==> src/rtl/reduce3_pkg.sv <==
// reduce3_pkg: shared modes and elaboration helpers for the 3-ary reduce tree.
// Tag sideband is enabled by defining REDUCE3_TAG_EN.
package reduce3_pkg;

    typedef enum logic [1:0] {
        R3_NOR  = 2'd0,
        R3_OR   = 2'd1,
        R3_AND  = 2'd2,
        R3_NAND = 2'd3
    } r3_mode_e;

    function automatic int r3_levels(input int width);
        int n = 0;
        int p = 1;
        while (p < width) begin
            p = p * 3;
            n++;
        end
        return n;
    endfunction

    function automatic int r3_width_at(input int width, input int level);
        int p = 1;
        for (int k = 0; k < level; k++) p = p * 3;
        return (width + p - 1) / p;
    endfunction

    // Bit offset of a level inside the flattened inter-stage bus.
    function automatic int r3_offset(input int width, input int level);
        int s = 0;
        for (int k = 0; k < level; k++) s = s + r3_width_at(width, k);
        return s;
    endfunction

    function automatic logic r3_identity(input logic [1:0] mode);
        return mode[1];
    endfunction

    function automatic logic r3_inverts(input logic [1:0] mode);
        return (mode == R3_NOR) || (mode == R3_NAND);
    endfunction

endpackage

==> src/rtl/reduce3_stage.sv <==
// reduce3_stage: one 3:1 reduce level with its pipeline register and ready term.
// Carries a tag register when REDUCE3_TAG_EN is defined.
module reduce3_stage
    import reduce3_pkg::*;
#(
    parameter int IW   = 3,
    parameter bit LAST = 1'b0
`ifdef REDUCE3_TAG_EN
    , parameter int TAG_W = 4
`endif
) (
    input  logic                  clk,
    input  logic                  rst_n,
    input  logic                  up_valid,
    input  logic [IW-1:0]         up_data,
    input  logic [1:0]            up_mode,
`ifdef REDUCE3_TAG_EN
    input  logic [TAG_W-1:0]      up_tag,
    output logic [TAG_W-1:0]      tag,
`endif
    input  logic                  dn_ready,
    output logic                  ready,
    output logic                  v,
    output logic [(IW+2)/3-1:0]   data,
    output logic [1:0]            mode
);

    localparam int OW = (IW + 2) / 3;
    localparam int PW = OW * 3;

    logic [PW-1:0] pad;
    logic [OW-1:0] red;
    logic          and_t;
    logic          inv;

    // Short top group is padded with the identity so it cannot change the result.
    always_comb begin
        and_t = r3_identity(up_mode);
        inv   = LAST && r3_inverts(up_mode);
        pad   = {PW{and_t}};
        pad[IW-1:0] = up_data;
        red   = '0;
        for (int g = 0; g < OW; g++) begin
            red[g] = (and_t ? &pad[3*g +: 3] : |pad[3*g +: 3]) ^ inv;
        end
    end

    assign ready = !v || dn_ready;

    always_ff @(posedge clk or negedge rst_n) begin
        if (!rst_n) begin
            v    <= 1'b0;
            data <= '0;
            mode <= '0;
`ifdef REDUCE3_TAG_EN
            tag  <= '0;
`endif
        end else if (ready) begin
            v    <= up_valid;
            data <= red;
            mode <= up_mode;
`ifdef REDUCE3_TAG_EN
            tag  <= up_tag;
`endif
        end
    end

endmodule

==> src/rtl/reduce3_pipe.sv <==
// reduce3_pipe: pipelined NOR/OR/AND/NAND reduction, one register per 3:1 level.
// Define REDUCE3_TAG_EN to add the in_tag/out_tag sideband.
module reduce3_pipe
    import reduce3_pkg::*;
#(
    parameter int WIDTH = 32,
    parameter int TAG_W = 4
) (
    input  logic             clk,
    input  logic             rst_n,
    input  logic             in_valid,
    output logic             in_ready,
    input  logic [WIDTH-1:0] in_a,
    input  logic [1:0]       in_mode,
`ifdef REDUCE3_TAG_EN
    input  logic [TAG_W-1:0] in_tag,
    output logic [TAG_W-1:0] out_tag,
`endif
    output logic             out_valid,
    input  logic             out_ready,
    output logic             out_y,
    output logic [1:0]       out_mode
);

    localparam int LEVELS = r3_levels(WIDTH);
    localparam int TOT    = r3_offset(WIDTH, LEVELS + 1);

    if (WIDTH < 2 || WIDTH > 243) begin : g_bad_width
        $error("reduce3_pipe: WIDTH must be 2..243");
    end
    if (TAG_W < 1) begin : g_bad_tag
        $error("reduce3_pipe: TAG_W must be >= 1");
    end

    // All level vectors packed back to back; level 0 is the operand.
    logic [TOT-1:0]    bus;
    logic [LEVELS:0]   vld;
    logic [LEVELS:0]   rdy;
    logic [1:0]        md [0:LEVELS];
`ifdef REDUCE3_TAG_EN
    logic [TAG_W-1:0]  tg [0:LEVELS];

    assign tg[0]   = in_tag;
    assign out_tag = tg[LEVELS];
`endif

    assign bus[WIDTH-1:0] = in_a;
    assign vld[0]         = in_valid;
    assign md[0]          = in_mode;
    assign rdy[LEVELS]    = out_ready;
    assign in_ready       = rdy[0];

    for (genvar i = 0; i < LEVELS; i++) begin : g_lvl
        localparam int IW  = r3_width_at(WIDTH, i);
        localparam int OW  = r3_width_at(WIDTH, i + 1);
        localparam int OFI = r3_offset(WIDTH, i);
        localparam int OFO = r3_offset(WIDTH, i + 1);

        reduce3_stage #(
            .IW    (IW),
            .LAST  (i == LEVELS - 1)
`ifdef REDUCE3_TAG_EN
            , .TAG_W (TAG_W)
`endif
        ) u_stage (
            .clk      (clk),
            .rst_n    (rst_n),
            .up_valid (vld[i]),
            .up_data  (bus[OFI +: IW]),
            .up_mode  (md[i]),
`ifdef REDUCE3_TAG_EN
            .up_tag   (tg[i]),
            .tag      (tg[i+1]),
`endif
            .dn_ready (rdy[i+1]),
            .ready    (rdy[i]),
            .v        (vld[i+1]),
            .data     (bus[OFO +: OW]),
            .mode     (md[i+1])
        );
    end

    assign out_valid = vld[LEVELS];
    assign out_y     = bus[TOT-1];
    assign out_mode  = md[LEVELS];

endmodule
==> config.mk <==
export PLATFORM = asap7
export DESIGN_NAME = reduce3_pipe
export DESIGN_NICKNAME = d
export VERILOG_FILES = /design/src/rtl/reduce3_pkg.sv /design/src/rtl/reduce3_stage.sv /design/src/rtl/reduce3_pipe.sv
export SDC_FILE = /design/constraint.sdc
export NUM_CORES = 1
export LEC_CHECK = 0
export BUFFER_PORTS_ARGS = -buffer_cell BUFx2_ASAP7_75t_R
export CAP_MARGIN = 20
export CORE_UTILIZATION = 24
export CORNER = BC
export CTS_CLUSTER_SIZE = 20
export DETAILED_ROUTE_END_ITERATION = 7
export SYNTH_ARGS = -nofsm -noshare
export SYNTH_HDL_FRONTEND = slang
export SYNTH_SLANG_ARGS = --single-unit
==> constraint.sdc <==
# times in ps, capacitances in fF
create_clock -name clk -period 200 [get_ports clk]
set_input_delay 0 -clock clk [delete_from_list [all_inputs] [get_ports clk]]
set_output_delay 0 -clock clk [all_outputs]
set_load 1 [all_outputs]
==> impl_metrics.ini, run 1 <==
[sta]
fin_ws_ps = 5.93
finalCritPeriodShare_pct = 97.0
fin_skew_ps = 3.37
rsz0062_at_grt = false
slew_headroom_pct = 68.8
min_period_ps = 194
fin_setup_tns_ps = 0
drv_slew = 0
finalSetupViolCount = 0
holdWs_ps = -0.515
worstMarginPinSlew_ps = 100
timing.fmax_ghz = 5.15
finalHoldViolations = 4

[critical_path]
critPathMaxStageDelay_ps = 57
reg2reg_from = g_lvl[3].u_stage.v
path_class = reg -> out
path_cells = OR5x1 -> BUFx6f -> BUFx2
critPathArrivalTime_ps = 194
required_ps = 200
slowest_stage = DFFASRHQNx1
cp_max_fo = 28
cp-start-kind = flip-flop
critPathLaunch = g_lvl[3].u_stage.v
worstSetupEndpointType = output port

[routing]
vias = 1867
routedWlPerCell_um = 1.18
wl_m3_um = 212
wl_m4_um = 43
totalWireLength_um = 440
drc_errors = 0
viasPerCell = 5.02
ant_nets = 0
drt_iter0_markers = 34
firstDrtPassIters = 2
wl_m2_um = 163
top_layer = M5

[floorplan]
die_x_um = 12.2
boundaryPins = 43
die_area_um2 = 150
core-area_um2 = 102
num_rows = 37
start_util_pct = 24.7
die_y_um = 12.2

[place]
gp_congestion = 0.512
place_hpwl_um = 317
numPortBuffers = 42
pre_cts_ws_ps = 29.5

[yosys]
ys_top_cells_by_count = DFFASRHQNx1 (30), AO21x1 (20), NOR2x1 (17)
netlist_instances = 159
yosysTopAreaCell = DFFASRHQNx1
ys_top_cells_by_area = DFFASRHQNx1 (45%), AO31x2 (13%), AO21x1 (7.0%)
yosysSeqAreaShare_pct = 45.2
yosysMostFrequentCell = DFFASRHQNx1
synth_warnings = 1
synth_top_area_share_pct = 45.2
ys_async_sr_fraction_pct = 100
syn_avg_cell_area_um2 = 0.158
yosys_most_used_dff = DFFASRHQNx1
synth-seq-cells = 30
ys_types = 25
syn_area_um2 = 25.2

[outcome]
outcome = complete, but fails checks
failed_checks = negative hold slack

[finish]
nets = 335
num_antenna_cells = 0
syn2layout_area_growth_pct = 45.6
nFillCells = 505
drive_gt1_share_pct = 53.7

[clocking]
clk_latency_ps = 38
cts_max_level = 2
postCtsSetupBuffers = 0
clockBufferDepth = 2
tritoncts = done
cts_sinks = 30
clockRootBuffer = BUFx2
path_clk_slew_ps = 23
cts_buffers = 5

[job]
cap_violations = 0

[power]
ir_drop_v = 0.00632
power.leakage_nw = 16.6
power_density_nw_per_um2 = 19000

[grt]
grt_first_pass_wirelength_um = 750
grt_pass1_vias = 1837
grt.total_usage_pct = 3.83
grt_start_max_net_pins = 31
grt-ovfl-total = 0

[min_path]
hp-class = in -> async
-- per-stage QoR --
step / area, um2 / power (mW) / util (%) / hold WS, ps / instances
after floorplan: 26.4 / 0.453 / - / -16.9 / 188
after global placement: 31.0 / 0.489 / 30.4 / 12.9 / 299
after global routing: 36.6 / 0.721 / 35.9 / 1.63 / 372
final: 36.6 / 0.695 / 35.9 / -0.515 / 372
after detailed placement: 31.0 / 0.491 / 30.4 / 12.8 / 299
after CTS: 36.5 / 0.700 / 35.8 / 0.0842 / 371
-- path summary, 6_finish.rpt --
check	depth (start not counted)	endpoint	slack, ps
worst max-delay path	3	in_ready	6
worst min-delay path	3	g_lvl[1].u_stage.data[3]	-0.5
worst max register to register	5	g_lvl[0].u_stage.data[0]	7
worst min register to register	1	g_lvl[2].u_stage.v	38
max in group asynchronous	3	g_lvl[0].u_stage.data[8]	181
min in group clk	6	g_lvl[0].u_stage.v	5
-- where the power goes --
part	switching (mW)	leakage (nW)	internal (mW)	total [mW]
registers	0.0410	3.55	0.250	0.291
logic	0.0991	12.4	0.130	0.229
clock network	0.0828	0.663	0.0927	0.175
total	0.223	16.6	0.473	0.695
-- cell type report --
type / count / area, um2 / share of cell area, %
flip-flops and latches: 30 / 11.4 / 31.1
clock inverters: 1 / 0.0875 / 0.239
repair buffers: 109 / 8.03 / 21.9
well taps: 74 / 2.16 / 5.89
tie cells: 30 / 1.31 / 3.58
multi-input cells: 108 / 12.3 / 33.6
clock buffers: 7 / 0.773 / 2.11
inverters: 13 / 0.569 / 1.55
-- layer usage --
| metal | GRT usage [%] | up-vias |
|---|---|---|
| M7 | 0 | - |
| M6 | 0 | 0 |
| M5 | 1.46 | 0 |
| M4 | 2.49 | 22 |
| M3 | 7.23 | 65 |
| M2 | 7.71 | 997 |
| M1 | - | 783 |
-- flip-flops by register name, summed over array words and instances (netlist names) --
register,count
g_lvl.u_stage.data,18
g_lvl.u_stage.mode,8
g_lvl.u_stage.v,4
-- worst max-delay path: cells and delay by family (launching register included) --
family	cells	cell delay, ps
buf+inv	2	47
flops	1	57
simple gates	1	39
-- cell usage in the layout (no fill, tap or decap) --
master and n:
DFFASRHQNx1 30, AOI21x1 2, AO21x1 20, NOR2x1 17
MAJx2 2, OA21x2 6, AND2x2 5, OR4x1 1
BUFx2 112, BUFx3 1, BUFx6f 1, NAND3x1 1
INVx1 13, OR2x2 11, OR5x1 1, AND4x1 1
OAI21x1 8, OR3x1 2, NOR2x2 2, AO31x2 14
TIEHIx1 30, BUFx8 1, BUFx12 1, NAND2x1 11
AO221x1 1, INVx4 1, AO21x2 3
-- cells by family (layout without fill, tap and decap cells) --
family | count (synthesis) | count (layout) | synth area share (%)
AOI/OAI and AO/OA | 54 | 54 | 28.8
and+or+nand+nor | 52 | 52 | 19.1
DFF | 30 | 30 | 45.2
buffers and inverters | 20 | 130 | 5.68
adders and majority gates | 2 | 2 | 1.04
other | 1 | 30 | 0.174
-- repair_timing --
item                                    4_1_cts  5_1_grt
endpoints found under the setup margin        0        0
hold endpoints to repair                     49        1
hold buffers                                 64        1
gates resized for setup                       0        0
Note: power is estimated with default switching activity, not from simulation.
==> inputs of run 2 (changes only) <==
CORE_ASPECT_RATIO = 0.8   (was unset)
REMOVE_ABC_BUFFERS = 1   (was unset)
==> run 2 against run 1 <==
Combinational power about the same. Clock-buffer cell count unchanged. Die area increased by 0.18%. Final area about the same. Sequential power about the same. Clock skew decreased by 1.1 ps. Core utilization increased by 0.18 points. Critical path depth unchanged. Global-route usage increased by 0.18 points. Via count increased by 2.1%. The flow now finishes without violations. Fmax increased by 1.9%. Critical path type unchanged.
==> impl_metrics.ini, run 2 (synthesis gave the netlist of run 1 again) <==
[power]
seq_power_share_pct = 39.8
p_comb_share_pct = 31.5
power.leakage_nw = 16.9
switching_share_pct = 30.4
p_clk_share_pct = 28.7
internal_power_mw = 0.511
ir_drop_v = 0.00519
finalPower_mw = 0.733
power_density_nw_per_um2 = 20000
p_switching_mw = 0.223

[place]
place_hpwl_um = 319
gp_congestion = 0.533
pre_cts_ws_ps = 28.9
numPortBuffers = 42

[grt]
gr-max-usage-layer = M2
grt.total_usage_pct = 4.01
grt-ovfl-total = 0
grtUsagem3_pct = 7.45
m4_usage_pct = 2.30
grt_start_max_net_pins = 31
grtUsagem2_pct = 8.61
grt_pass1_vias = 1872
grt_first_pass_wirelength_um = 778

[finish]
fin_util_pct = 36.1
syn2layout_area_growth_pct = 45.7
mostFrequentLayoutCell = BUFx2
drive_gt1_share_pct = 53.8
num_antenna_cells = 0
top_regs = g_lvl.u_stage.data x18, g_lvl.u_stage.mode x8, g_lvl.u_stage.v x4
nFillCells = 485
regMostFlops = g_lvl.u_stage.data
nets = 336
final_cell_mix = BUFx2 (108), DFFASRHQNx1 (30), TIEHIx1 (30), AO21x1 (20), NOR2x1 (17)
largest_reg_flops = 18

[routing]
totalWireLength_um = 451
firstDrtPassIters = 2
drt_iter0_markers = 34
viasPerCell = 5.22
wl_m3_um = 203
drc_errors = 0
wl_m4_um = 46
routedWlPerCell_um = 1.24
wl_m2_um = 183
ant_nets = 0
vias = 1907

[clocking]
cts_max_level = 2
clk_latency_ps = 40
path_clk_slew_ps = 15
clockRootBuffer = BUFx4
clockBufferDepth = 2
cts_resized = 0
tritoncts = done
cts_buffers = 5
cts_sinks = 30

[sta]
finalHoldViolations = 0
finalCritPeriodShare_pct = 95.2
worstMarginPinSlew_ps = 111
fin_ws_ps = 9.51
rsz0062_at_grt = false
slew_headroom_pct = 65.4
fin_skew_ps = 2.24
drv_slew = 0
min_period_ps = 190
finalSetupViolCount = 0
timing.fmax_ghz = 5.25

[critical_path]
cp_max_fo = 28
reg2reg_from = g_lvl[3].u_stage.v
critPathLaunch = g_lvl[3].u_stage.v
path_class = reg -> out
rrSetupSlack_ps = 13
cp-start-kind = flip-flop
r2r-end = g_lvl[0].u_stage.data[2]
critPathArrivalTime_ps = 190
worstSetupEndpointType = output port
worstRegToRegCells = 5
required_ps = 200
crit_end = in_ready

[floorplan]
boundaryPins = 43
die_y_um = 11.2
die_x_um = 13.4
start_util_pct = 24.8
num_rows = 33
die_area_um2 = 150
core-area_um2 = 102

[min_path]
hp-class = in -> reg

[outcome]
outcome = complete, no violations

[job]
cap_violations = 0
-- run 2: cell types whose count changed in the layout (fill, tap and decap cells not counted), sizes merged --
cell / previous run / this run
BUF: 116 / 117
-- run 2: power groups by stage --
stage / Combinational (mW) / Clock (mW) / Sequential (mW)
floorplan: 0.152 / 0 / 0.293
global placement: 0.193 / 0 / 0.297
detailed placement: 0.195 / 0 / 0.297
CTS: 0.232 / 0.214 / 0.293
global route: 0.243 / 0.221 / 0.295
finish: 0.231 / 0.211 / 0.292
-- run 2: repair_timing --
item	CTS	global route
setup buffers	0	0
hold buffers	66	0
endpoints found under the hold margin	49	0
-- run 2: worst max-delay path: stages (launching register included) --
cell         delay, ps
DFFASRHQNx1         56
OR5x1               39
BUFx6f              26
BUFx2               23
-- run 2: final cells by class --
| type | count | area, um2 | share of cell area [%] |
|---|---|---|---|
| Timing Repair Buffer | 110 | 8.11 | 22.1 |
| Tie cell | 30 | 1.31 | 3.58 |
| Clock inverter | 1 | 0.0729 | 0.199 |
| Clock buffer | 7 | 0.977 | 2.67 |
| Sequential cell | 30 | 11.4 | 31.0 |
| Multi-Input combinational cell | 108 | 12.3 | 33.6 |
| Inverter | 13 | 0.569 | 1.55 |
| Tap cell | 66 | 1.92 | 5.25 |
-- run 2: how the worst min path moves through the flow --
stage	slack (ps)	start	end	depth (start not counted)
after floorplan	-17	rst_n	g_lvl[0].u_stage.data[0]	0
after global placement	13	in_valid	g_lvl[0].u_stage.v	3
after detailed placement	13	in_valid	g_lvl[0].u_stage.v	3
after CTS	3	in_a[30]	g_lvl[0].u_stage.data[10]	4
after global routing	3	in_a[30]	g_lvl[0].u_stage.data[10]	4
final	3	in_valid	g_lvl[0].u_stage.v	6
-- run 2: routing by layer --
metal | up-vias | part of all wire, %
M3 | 84 | 45
M2 | 1015 | 41
M4 | 23 | 10
M5 | 0 | 3.8
M6 | 0 | 0
M7 | - | 0
M1 | 785 | -
-- run 2: per-stage QoR --
stage,TNS [ps],hold slack [ps],cell area (um2),std cells
6_report,0,3.40,36.6,365
3_3_place_gp,0,13.0,30.8,291
5_1_grt,0,2.59,36.6,365
4_1_cts,0,2.79,36.6,365
2_1_floorplan,-301,-16.9,25.6,181
3_5_place_dp,0,13.0,30.8,291
==> inputs of run 3 (changes only) <==
REMOVE_ABC_BUFFERS = unset   (was 1)
SLEW_MARGIN = 20   (was unset)
==> run 3 against run 2 <==
Highest routed layer unchanged. Flip-flop and latch count did not move. Routed wire length is 1.3% lower. Sequential power is essentially flat. Setup slack better by 6.4 ps. Die area is the same. Critical path depth did not move. Largest cell class unchanged. Largest power group unchanged.
==> impl_metrics.ini, run 3 (synthesis gave the netlist of run 1 again) <==
[sta]
timing.fmax_ghz = 5.43
rsz0062_at_grt = false
worstMarginPinSlew_ps = 104
slew_headroom_pct = 67.7
fin_skew_ps = 2.06
finalSetupViolCount = 0
finalHoldViolations = 0
holdWs_ps = 3.79
fin_setup_tns_ps = 0
drv_slew = 0
min_period_ps = 184
finalCritPeriodShare_pct = 92.0

[routing]
viasPerCell = 5.13
totalWireLength_um = 445
drt_iter0_markers = 37
ant_nets = 0
vias = 1877
drc_errors = 0
routedWlPerCell_um = 1.22
firstDrtPassIters = 2

[outcome]
outcome = complete, no violations

[grt]
grt_pass1_vias = 1940
grt.total_usage_pct = 4.02
grt_start_max_net_pins = 31
grt-ovfl-total = 0
grt_first_pass_wirelength_um = 788

[place]
gp_congestion = 0.526
numPortBuffers = 42
placed_area_um2 = 30.9
place_hpwl_um = 322

[floorplan]
core-area_um2 = 102
start_util_pct = 24.8
die_area_um2 = 150
num_rows = 33
boundaryPins = 43
die_y_um = 11.2
die_x_um = 13.4

[clocking]
cts_sinks = 30
cts_max_level = 2
cts_resized = 0
postCtsSetupBuffers = 0
clockBufferDepth = 2
clockRootBuffer = BUFx4
tritoncts = done
cts_buffers = 5
clk_latency_ps = 40
path_clk_slew_ps = 14

[finish]
top_regs = g_lvl.u_stage.data x18, g_lvl.u_stage.mode x8, g_lvl.u_stage.v x4
mostFrequentLayoutCell = BUFx2
ff_latch_area_um2 = 11.4
largest_reg_flops = 18
drive_gt1_share_pct = 54.0
fin_area_um2 = 36.6
final_cell_mix = BUFx2 (109), DFFASRHQNx1 (30), TIEHIx1 (30), AO21x1 (20), NOR2x1 (17)
regMostFlops = g_lvl.u_stage.data
syn2layout_area_growth_pct = 45.4
num_antenna_cells = 0
multi_input_area_um2 = 12.3
nets = 338
nFillCells = 482

[critical_path]
worstRegToRegCells = 5
path_class = reg -> out
cp_max_fo = 28
required_ps = 200
worstSetupEndpointType = output port
path_cells = OR5x1 -> BUFx6f -> BUFx2
cp-start-kind = flip-flop
slowest_stage = DFFASRHQNx1
critPathMaxStageDelay_ps = 51
critPathArrivalTime_ps = 184

[power]
power_density_nw_per_um2 = 18800
ir_drop_v = 0.00468
power.leakage_nw = 16.8

[job]
cap_violations = 0

[min_path]
hp-class = in -> reg
whs_path_depth = 6
-- run 3: final timing paths --
path / startpoint / to / slack (ps)
max: g_lvl[2].u_stage.v / in_ready / 16
min: in_valid / g_lvl[0].u_stage.v / 4
max reg2reg: g_lvl[2].u_stage.v / g_lvl[0].u_stage.data[8] / 16
min reg2reg: g_lvl[0].u_stage.v / g_lvl[1].u_stage.v / 37
max in group asynchronous: rst_n / g_lvl[0].u_stage.data[10] / 170
min in group asynchronous: rst_n / g_lvl[3].u_stage.data / 8
-- run 3: stage by stage --
stage	cells	power (mW)	setup slack, ps	util, %
2_1_floorplan	188	0.453	37.1	-
3_3_place_gp	292	0.492	40.6	30.5
3_5_place_dp	292	0.494	37.1	30.5
4_1_cts	365	0.690	19.3	35.9
5_1_grt	366	0.712	9.93	36.0
6_report	366	0.686	15.9	36.0
-- run 3: final cells by class --
cell class	count	area share [%]
Clock buffer	6	1.87
Sequential cell	30	31.1
Inverter	13	1.56
Multi-Input combinational cell	108	33.7
Timing Repair Buffer	112	22.8
Tap cell	66	5.26
Tie cell	30	3.59
Clock inverter	1	0.199
-- run 3: worst max-delay path, delay by kind of cell (launching register included) --
family / cells / cell delay, ps
DFF: 1 / 51
and+or+nand+nor: 1 / 34
buffers and inverters: 2 / 46
-- run 3: where the power goes --
part           internal [mW]  total (mW)  switching, mW  leakage, nW
registers              0.251       0.292         0.0413         3.55
logic                  0.133       0.233          0.100         12.7
clock network         0.0846       0.161         0.0759        0.582
-- run 3: what timing repair did --
| action | 4_1_cts | 5_1_grt |
|---|---|---|
| endpoints found under the setup margin | 0 | 0 |
| hold endpoints to repair | 50 | 1 |
| hold buffers | 66 | 1 |
-- run 3: routing by layer --
layer | GRT usage, % | up-vias | routed length [um]
M5 | 1.08 | 0 | 14
M2 | 8.41 | 1003 | 179
M1 | - | 788 | -
M3 | 7.66 | 70 | 204
M4 | 2.54 | 16 | 47
M6 | 0 | 0 | 0
M7 | 0 | - | 0
